`src/rtl/mem_copy_engine.sv`:
```
// ============================================================================
// mem_copy_engine: ascending word copy between two ranges of a memory with a
// one-cycle registered read port. Revision: 1.0
// ============================================================================
`default_nettype none

module mem_copy_engine #(
    parameter int width = 16
) (
    input  logic             clk,
    input  logic             rst_n,
    input  logic             start,
    input  logic [15:0]      src_addr,
    input  logic [15:0]      dst_addr,
    input  logic [15:0]      length,
    output logic             busy,
    output logic             done,
    output logic [15:0]      rd_addr,
    input  logic [width-1:0] rd_data,
    output logic [15:0]      wr_addr,
    output logic             wr_enable,
    output logic [width-1:0] wr_data
);

    typedef enum logic [1:0] {
        S_IDLE  = 2'd0,
        S_COPY  = 2'd1,
        S_DRAIN = 2'd2,
        S_DONE  = 2'd3
    } state_t;

    state_t      state;
    logic [15:0] remaining;

    // Read data lands exactly when its paired write is due, so it feeds the write port directly.
    assign wr_data = rd_data;

    always_ff @(posedge clk or negedge rst_n) begin
        if (!rst_n) begin
            state     <= S_IDLE;
            remaining <= 16'd0;
            rd_addr   <= 16'd0;
            wr_addr   <= 16'd0;
            busy      <= 1'b0;
            done      <= 1'b0;
            wr_enable <= 1'b0;
        end else begin
            done      <= 1'b0;
            wr_enable <= 1'b0;
            if (wr_enable) begin
                wr_addr <= wr_addr + 16'd1;
            end
            case (state)
                S_IDLE: begin
                    if (start) begin
                        rd_addr   <= src_addr;
                        wr_addr   <= dst_addr;
                        remaining <= length - 16'd1;
                        if (length == 16'd0) begin
                            state <= S_DONE;
                            done  <= 1'b1;
                        end else begin
                            state <= S_COPY;
                            busy  <= 1'b1;
                        end
                    end
                end
                S_COPY: begin
                    // Every read issued in this state is written back on the following cycle.
                    wr_enable <= 1'b1;
                    if (remaining == 16'd0) begin
                        state <= S_DRAIN;
                    end else begin
                        rd_addr   <= rd_addr + 16'd1;
                        remaining <= remaining - 16'd1;
                    end
                end
                S_DRAIN: begin
                    state <= S_DONE;
                    busy  <= 1'b0;
                    done  <= 1'b1;
                end
                S_DONE: begin
                    state <= S_IDLE;
                end
                default: begin
                    state <= S_IDLE;
                end
            endcase
        end
    end

endmodule

`default_nettype wire

```
`config.mk`:
```
export PLATFORM = ihp-sg13g2
export DESIGN_NAME = mem_copy_engine
export DESIGN_NICKNAME = d
export VERILOG_FILES = /design/src/rtl/mem_copy_engine.sv
export SDC_FILE = /design/constraint.sdc
export NUM_CORES = 1
export LEC_CHECK = 0
export BUFFER_PORTS_ARGS = -buffer_cell sg13g2_buf_2
export CAP_MARGIN = 0
export CORE_ASPECT_RATIO = 0.75
export CORE_UTILIZATION = 45
export DETAILED_ROUTE_END_ITERATION = 7
export PLACE_DENSITY = 0.75
export SLEW_MARGIN = 10
export SYNTH_ARGS = -nofsm -noshare
export SYNTH_HDL_FRONTEND = slang
export SYNTH_SLANG_ARGS = --single-unit
export TNS_END_PERCENT = 50
```
`constraint.sdc`:
```
create_clock -name clk -period 2.74 [get_ports clk]
set_clock_uncertainty 0.2 [all_clocks]
set_input_delay 0.274 -clock clk [delete_from_list [all_inputs] [get_ports clk]]
set_output_delay 0.274 -clock clk [all_outputs]
set_load 0.02 [all_outputs]
```
# Yosys cells after proc, flatten, opt, wreduce, memory -nomap -nowiden
# Index checks and enable logic that the tools add are counted.
[totals]
wordCells = 46
register_bits = 53
output_inout_bits = 51
in_bits = 67
[op_classes]
n_mux = 20
eq_ne = 7
n_addsub = 4
n_reduce_logical = 8
[op_table]
columns = ["op", "count"]
rows = [
  ["2-to-1 mux 16 bit", 7],
  ["case mux 16 bit (2 select lines)", 2],
  ["adder 16 x 1 -> 16 bit (second input constant)", 2],
  ["zero test 16 bit", 2],
  ["subtractor 16 x 1 -> 16 bit (second input constant)", 2],
  ["!= test 2 bit (second input constant)", 4],
  ["case mux 2 bit (4 select lines)", 1],
  ["2-to-1 mux 2 bit", 3],
  ["AND reduction 3 bit", 2],
  ["2-to-1 mux 1 bit", 5],
  ["== test 2 bit (second input constant)", 2],
  ["case mux 1 bit (2 select lines)", 2],
  ["nonzero test 2 bit", 2],
  ["== test 2 x 1 -> 1 bit (second input constant)", 1],
  ["zero test 2 bit", 1],
  ["AND reduction 2 bit", 1],
]

# Longest topological paths before layout
# Gate-level depths: netlist (run 1).
[depth]
ltp_word = 4
depth_mapped = 12
depth_no_buf = 7

# Worst setup path after synthesis (run 1)
# Ideal clock, no wire load.
[synth_path]
path_kind = "flip-flop to flip-flop"
start = "reg state[0]"
end = "reg remaining[10]"
setup_ps = 127
slack_ps = 1273
n_path_buf = 4
arrival_time_ps = 1141
path_stages_with_launch = 12
synth_period_minus_slack_ps = 1467
required_time_ps = 2413
path_cell_list = "dfrbpq_1 buf_8 nand2b_2 buf_8 inv_8 mux2_1 buf_8 nand4_1 buf_4 or2_1 mux2_1 a22oi_1"
[synth_between]
elab_chain_cells = 3
word_cells_on_any_way = 7
cone_classes = "eq/ne (3); mux (1); reduce/logical (3)"
[synth_lines]
columns = ["element", "line_no", "source"]
rows = [
  ["start: declaration", "32", "state_t state;"],
  ["start signal: assignment", "40", "state <= S_IDLE;"],
  ["start signal: assignment", "60", "state <= S_DONE;"],
  ["start signal: assignment", "63", "state <= S_COPY;"],
  ["== test 2 x 1 -> 1 bit or zero test 2 bit (tied branches)", "53", "case (state)"],
  ["!= test 2 bit (no source line) or nonzero test 2 bit (tied branches)", "n/a", ""],
  ["AND reduction 3 bit (no source line)", "n/a", ""],
  ["end signal: assignment", "58", "remaining <= length - 16'd1;"],
  ["end signal: assignment", "75", "remaining <= remaining - 16'd1;"],
  ["end: declaration", "33", "logic [15:0] remaining;"],
]
# Parallel ways exist; a longest one is shown, timed or not.
# A chain may end at the register's enable or synchronous reset.

# Worst setup path in the final report (run 1)
[layout_path]
start = "reg state[0]"
end = "reg remaining[12]"
# Same word-level chain as after synthesis.

==> results of run 1 <==
sequential cells by signal, indices dropped and copies added, names as in the netlist:
register / flops
rd_addr: 16
busy: 1
state: 2
wr_enable: 1
wr_addr: 16
done: 1
remaining: 16
cells in the final DEF, fill, tap and decap left out, drive strengths merged:
master	synthesis	routed
and3	1	1
nand2	40	40
nor4	9	9
or2	6	6
dlygate4sd3	0	15
nand4	9	9
buf	44	132
xor2	14	14
mux2	12	12
nor3	16	16
nand2b	11	11
xnor2	8	8
dfrbpq	53	53
nand3	22	22
a22oi	18	18
a21o	9	9
inv	24	27
and2	5	5
nand3b	4	4
o21ai	66	66
nor2b	1	1
or3	1	1
and4	2	2
nor2	38	38
a21oi	37	37
per-stage QoR:
| stage | utilization (%) | total power, uW | worst slack, ns | cell area [sq um] | hold WS, ns |
|---|---|---|---|---|---|
| floorplan | - | 3020 | 1.27 | 6430 | 0.0701 |
| global placement | 50.2 | 3400 | 0.663 | 7040 | 0.0812 |
| detailed placement | 50.2 | 3450 | 0.616 | 7040 | 0.0969 |
| CTS | 52.9 | 3760 | 0.604 | 7410 | 0.00917 |
| global route | 53.0 | 4020 | 0.414 | 7430 | 0.00178 |
| finish | 53.0 | 3770 | 0.579 | 7430 | 0.0192 |
layout make-up:
class,instances,share of cell area [%]
Clock buffer,9,1.76
Multi-Input combinational cell,329,43.7
Inverter,24,1.93
Timing Repair Buffer,138,17.4
Sequential cell,53,34.9
Clock inverter,3,0.220
repair_timing:
item / in CTS / in global routing
hold buffers: 14 / 1
gates resized for setup: 0 / 0
endpoints found under the hold margin: 14 / 1
setup buffers: 0 / 0
synth_stat cells, types with 4 or more instances:
cell / count
o21ai_1: 66
dfrbpq_1: 53
nand2_1: 40
nor2_1: 38
a21oi_1: 37
buf_1: 26
inv_1: 23
nand3_1: 22
a22oi_1: 18
nor3_1: 15
xor2_1: 14
mux2_1: 11
nand2b_1: 10
a21o_1: 9
buf_2: 9
nand4_1: 9
xnor2_1: 8
nor4_1: 6
or2_1: 6
and2_1: 5
buf_4: 5
buf_8: 4
nand3b_1: 4
layer usage:
layer   routed length [um]  up-vias
Metal3                6100      127
Metal1                   -     1795
Metal2                7130     1616
Metal5                   0        -
Metal4                 456        0
cells by family (layout without fill, tap and decap cells):
group,Yosys count,count (layout),synth area share (%)
flops,53,53,40.4
simple gates,165,165,22.8
mux,12,12,3.42
xor+xnor,22,22,4.97
compound gates,130,130,19.4
buf+inv,68,174,9.04
power breakdown:
| part | internal (uW) | switching, uW | total (uW) |
|---|---|---|---|
| clock | 125 | 174 | 299 |
| combinational | 674 | 971 | 1640 |
| sequential | 1570 | 258 | 1830 |
how the worst min path moves through the flow:
stage,start,endpoint,slack [ns],depth (start not counted)
final,src_addr[0],rd_addr[0]$_DFFE_PN0P_,0.02,3
after global routing,src_addr[0],rd_addr[0]$_DFFE_PN0P_,0.002,3
after CTS,src_addr[0],rd_addr[0]$_DFFE_PN0P_,0.009,3
after detailed placement,rd_addr[6]$_DFFE_PN0P_,rd_addr[6]$_DFFE_PN0P_,0.1,2
after global placement,state[1]$_DFFE_PN0P_,busy$_DFFE_PN0P_,0.08,1
after floorplan,state[1]$_DFFE_PN0P_,busy$_DFFE_PN0P_,0.07,1
critical path, stage by stage (launching register included):
cell and delay (ns):
dfrbpq_1 0.26, nand2b_2 0.19, inv_8 0.04, buf_1 0.16, mux2_2 0.19, nand4_1 0.38, buf_2 0.22, buf_1 0.13
o21ai_1 0.10, nand2b_1 0.07, a22oi_1 0.08
==> reports/summary.txt, run 1 <==
Top-area cell type share of the netlist area = 40.4%
Ports = 118
Clock root buffer = buf_4
Most used DFF post-synth = dfrbpq_1
CTS sink cnt = 53
Area of the multi-input gates = 0.00325 sq mm
Drt first pass iters = 5
CTS tree = done
Max-fanout violation count = 0
Reg area = 0.00260 sq mm
Setup TNS = 0 ns
Via density = 6.36
DRT antenna net count = 0
Post-Synthesis Cells = 450
Final #Nets = 622
First-pass GRT wire length = 21800 um
Peak supply drop = 5500 uV
Reg2reg start = state[0]$_DFFE_PN0P_
Worst setup path end = remaining[12]$_DFFE_PN0P_
N_diodes = 0
Class of the worst hold path = in -> reg
Placed Cells = 529
Mean Syn Cell Area = 14.3 sq um
Tcrit/Tclk final = 78.9%
Grt ovf = 0
GRT Max-Usage Layer = Metal2
Tapcell count = 0
Starting Density = 45.9%
Dpl hpwl = 10900 um
Largest net degree at the start of global routing = 9
Crit. End Element = register
Start point of the critical path = state[0]$_DFFE_PN0P_
Largest cells by area after synthesis = dfrbpq_1, o21ai_1, a21oi_1, nand2_1, nor2_1
CTS clk-pin slew, worst paths = 0.05 ns
RSZ-0062 raised after global routing = false
Slew margin rel. = 82.9%
Synth area leader = dfrbpq_1
R2R Path End = remaining[12]$_DFFE_PN0P_
Syn nets = 517
H-tree Lvls = 3
WP data arrival = 2.07 ns
Slew @ Worst Pin = 0.429 ns
Routing usage on Metal3 = 12.0%
FMAX = 463 MHz
Leakage power = 0.448 uW
Min Tclk post-route = 2.16 ns
R2R depth = 10
# setup viols final = 0
Reg2reg setup slack = 0.58 ns
Synthesis warning total = 1
PortBufs = 85
Req. time, crit path = 2.65 ns
Total wire length = 13700 um
DR iter-0 viols = 252
Worst Setup Start Kind = register
Mapped Area = 0.00643 sq mm
CTS buffer count = 9
Fin. Hold Viols = 0
Number of remaining DRC errors = 0
CP max FO = 8
Worst-Skew Late Latency = 0.24 ns
Final RePlAce weighted congestion = 0.517
Total power divided by cell area = 507 mW/mm^2
Metal4 usage = 0.133%
WL/cell = 24.6 um
Max-cap violation count = 0
Initial antenna violation count = 0
Die height = 138 um
Layout Cells excl Fill = 556
Share of cells above drive strength 1 = 18.3%
Core ar. = 0.0140 sq mm
Yosys cell types = 32
Tot GR Track Use = 7.60%
Vias in the first global route = 3528
Sequential area share after synthesis = 40.4%
Deepest clock path buffer count = 2
Die area = 0.0240 sq mm
Status = finished clean
Vias = 3538
Final Max Tran Viols = 0
Die Width = 173 um
Rows = 27
Fill count = 813
Area delta synth->final = 15.6%
Critical path class = reg -> reg
GRT Metal2 Usage = 19.1%
#FFs+latches synth = 53
No activity file was read; power rests on OpenSTA's default activity.
==> inputs of run 2 (changes only) <==
==> constraint.sdc (replaced) <==
create_clock -name clk -period 2.2 [get_ports clk]
set_clock_uncertainty 0.2 [all_clocks]
set_input_delay 0.22 -clock clk [delete_from_list [all_inputs] [get_ports clk]]
set_output_delay 0.22 -clock clk [all_outputs]
set_load 0.02 [all_outputs]
==> run 2 against run 1 <==
Net effect: global-route usage up 0.32 points; largest cell class unchanged; register-to-register slack worse by 0.22 ns; cell count up 2.0%; flip-flop and latch count unchanged; design area increased by 1.8%.
==> reports/summary.txt, run 2 (synthesized netlist as in run 1, its figures left out) <==
Min Tclk post-route = 1.84 ns (-0.323 ns)
First-pass GRT wire length = 22400 um (+3.0%)
CTS sink cnt = 53 (unchanged)
Grt ovf = 0 (unchanged)
Leakage power = 0.438 uW (-2.3%)
Critical path's top delay family = buffers and inverters
WL/cell = 24.8 um (+0.89%)
Drt first pass iters = 4 (-1)
Vias = 3498 (-1.1%)
Largest registers = rd_addr (16), remaining (16), wr_addr (16)
Fill count = 832 (+2.3%)
R2R Path End = remaining[9]$_DFFE_PN0P_
Final RePlAce weighted congestion = 0.517 (-0.12%)
Fin. Hold Viols = 0 (unchanged)
Worst path most repeated cell = buf_1
WP data arrival = 1.75 ns (-0.32 ns)
Crit. End Element = register
Max-fanout violation count = 0 (unchanged)
CTS buffer count = 9 (unchanged)
Peak supply drop = 5760 uV (+4.7%)
Starting Density = 45.9% (unchanged)
Die area = 0.0240 sq mm (unchanged)
Setup TNS = 0 ns (unchanged)
Crit-path max cell delay = 0.24 ns (-0.14 ns)
Tot GR Track Use = 7.93% (+0.32 points)
Reg2reg setup slack = 0.36 ns (-0.22 ns)
Metal4 usage = 0.114% (-0.019 points)
Start point of the critical path = state[1]$_DFFE_PN0P_
Reg2reg start = state[1]$_DFFE_PN0P_
Layout Cells excl Fill = 567 (+2.0%)
Share of cells above drive strength 1 = 18.0% (-0.36 points)
Worst setup path end = remaining[9]$_DFFE_PN0P_
Initial antenna violation count = 0 (unchanged)
Final #Nets = 633 (+1.8%)
Tcrit/Tclk final = 83.6% (+4.7 points)
Total power divided by cell area = 625 mW/mm^2 (+23%)
GRT Max-Usage Layer = Metal2
Deepest clock path buffer count = 2 (unchanged)
Critical path depth = 8 (-2)
Placed Cells = 534 (+0.95%)
FMAX = 544 MHz (+18%)
DR iter-0 viols = 170 (-33%)
Ports = 118 (unchanged)
GRT Metal2 Usage = 19.8% (+0.69 points)
Tapcell count = 0 (unchanged)
Core ar. = 0.0140 sq mm (unchanged)
Post-CTS Setup Bufs = 0 (unchanged)
Routing usage on Metal3 = 12.7% (+0.63 points)
Worst setup margin = 0.362 ns (-0.217 ns)
Reg area = 0.00260 sq mm (unchanged)
Hold depth = 3 (unchanged)
Worst-Skew Late Latency = 0.23 ns (about the same)
N_diodes = 0 (unchanged)
H-tree Lvls = 3 (unchanged)
Rows = 27 (unchanged)
Most common cell after layout, fill and taps aside = buf_2
Die Width = 173 um (unchanged)
Req. time, crit path = 2.11 ns (-0.54 ns)
Class of the worst hold path = in -> reg
R2R depth = 8 (-2)
Vias in the first global route = 3620 (+2.6%)
CP max FO = 8 (unchanged)
# resized after CTS = 0 (unchanged)
Source of the worst hold timing path = src_addr[13]
Die height = 138 um (unchanged)
Crit path buf inv count = 3 (-1)
Status = finished clean
Slew margin rel. = 84.5% (+1.6 points)
Dpl hpwl = 11300 um (+4.0%)
CTS clk-pin slew, worst paths = 0.05 ns (about the same)
PortBufs = 85 (unchanged)
Total wire length = 14100 um (+2.9%)
Worst hold slack = 0.0197 ns (+0.000446 ns)
Area of the multi-input gates = 0.00325 sq mm (unchanged)
Slew @ Worst Pin = 0.388 ns (-0.0411 ns)
# setup viols final = 0 (unchanged)
RSZ-0062 raised after global routing = false
Number of remaining DRC errors = 0 (unchanged)
CTS tree = done
Worst path cell trace = nand2b_2, buf_1, buf_1, buf_1, mux2_1, nor4_1, nand2b_1, a22oi_1
Final Max Tran Viols = 0 (unchanged)
Largest net degree at the start of global routing = 9 (unchanged)
CP max stage cell = mux2_1
Most frequent cells in the layout = buf_2, o21ai_1, dfrbpq_1
Post-Place Worst Slack = 0.373 ns (-0.244 ns)
Pwr Total = 4730 uW (+25%)
Via density = 6.17 (-3.0%)
Area delta synth->final = 17.7%
Max-cap violation count = 0 (unchanged)
Clock root buffer = buf_4
Critical path class = reg -> reg
DRT antenna net count = 0 (unchanged)
Worst Setup Start Kind = register
## run 2: changes by cell type in the layout (fill, tap and decap cells not counted), sizes merged
cell / before / now
buf: 132 / 137
dlygate4sd3: 15 / 21
## run 2: metal layers
layer	share of wire, %	routed length, um	vias to the layer above
Metal4	2.8	395	0
Metal5	0	0	-
Metal2	53	7410	1594
Metal1	-	-	1821
Metal3	45	6270	83
## run 2: through the flow
stage | area (sq um) | utilization [%]
2_1_floorplan | 6430 | -
3_3_place_gp | 7070 | 50.5
3_5_place_dp | 7070 | 50.5
4_1_cts | 7530 | 53.8
5_1_grt | 7560 | 54.0
6_report | 7560 | 54.0
## run 2: how the worst min path moves through the flow
stage / endpoint / slack (ns)
after floorplan: busy$_DFFE_PN0P_ / 0.07
after CTS: wr_addr[6]$_DFF_PN0_ / 0.002
after global placement: busy$_DFFE_PN0P_ / 0.09
after global routing: rd_addr[11]$_DFFE_PN0P_ / 0.01
after detailed placement: rd_addr[6]$_DFFE_PN0P_ / 0.1
final: rd_addr[13]$_DFFE_PN0P_ / 0.02
## run 2: final cells by class
class | count | share of cell area (%)
repair buffers | 149 | 18.9
multi-input cells | 329 | 43.0
inverters | 24 | 1.89
clock buffers | 9 | 1.73
clock inverters | 3 | 0.216
flip-flops and latches | 53 | 34.3
## run 2: what timing repair did
item / in CTS / in global routing
endpoints found under the setup margin: 0 / 0
hold endpoints to repair: 19 / 4
hold buffers: 19 / 2
## run 2: power by group
part | internal, uW | switching (uW)
Sequential | 1960 | 322
Clock | 155 | 212
Combinational | 859 | 1220
Total | 2970 | 1760
## run 2: worst register-to-register path, delay by kind of cell (launching register included)
kind,cells,stage delay (ns)
multiplexers,1,0.24
flip-flops,1,0.21
AND/OR/NAND/NOR,3,0.46
buffers and inverters,3,0.55
AO/OA/AOI/OAI,1,0.07
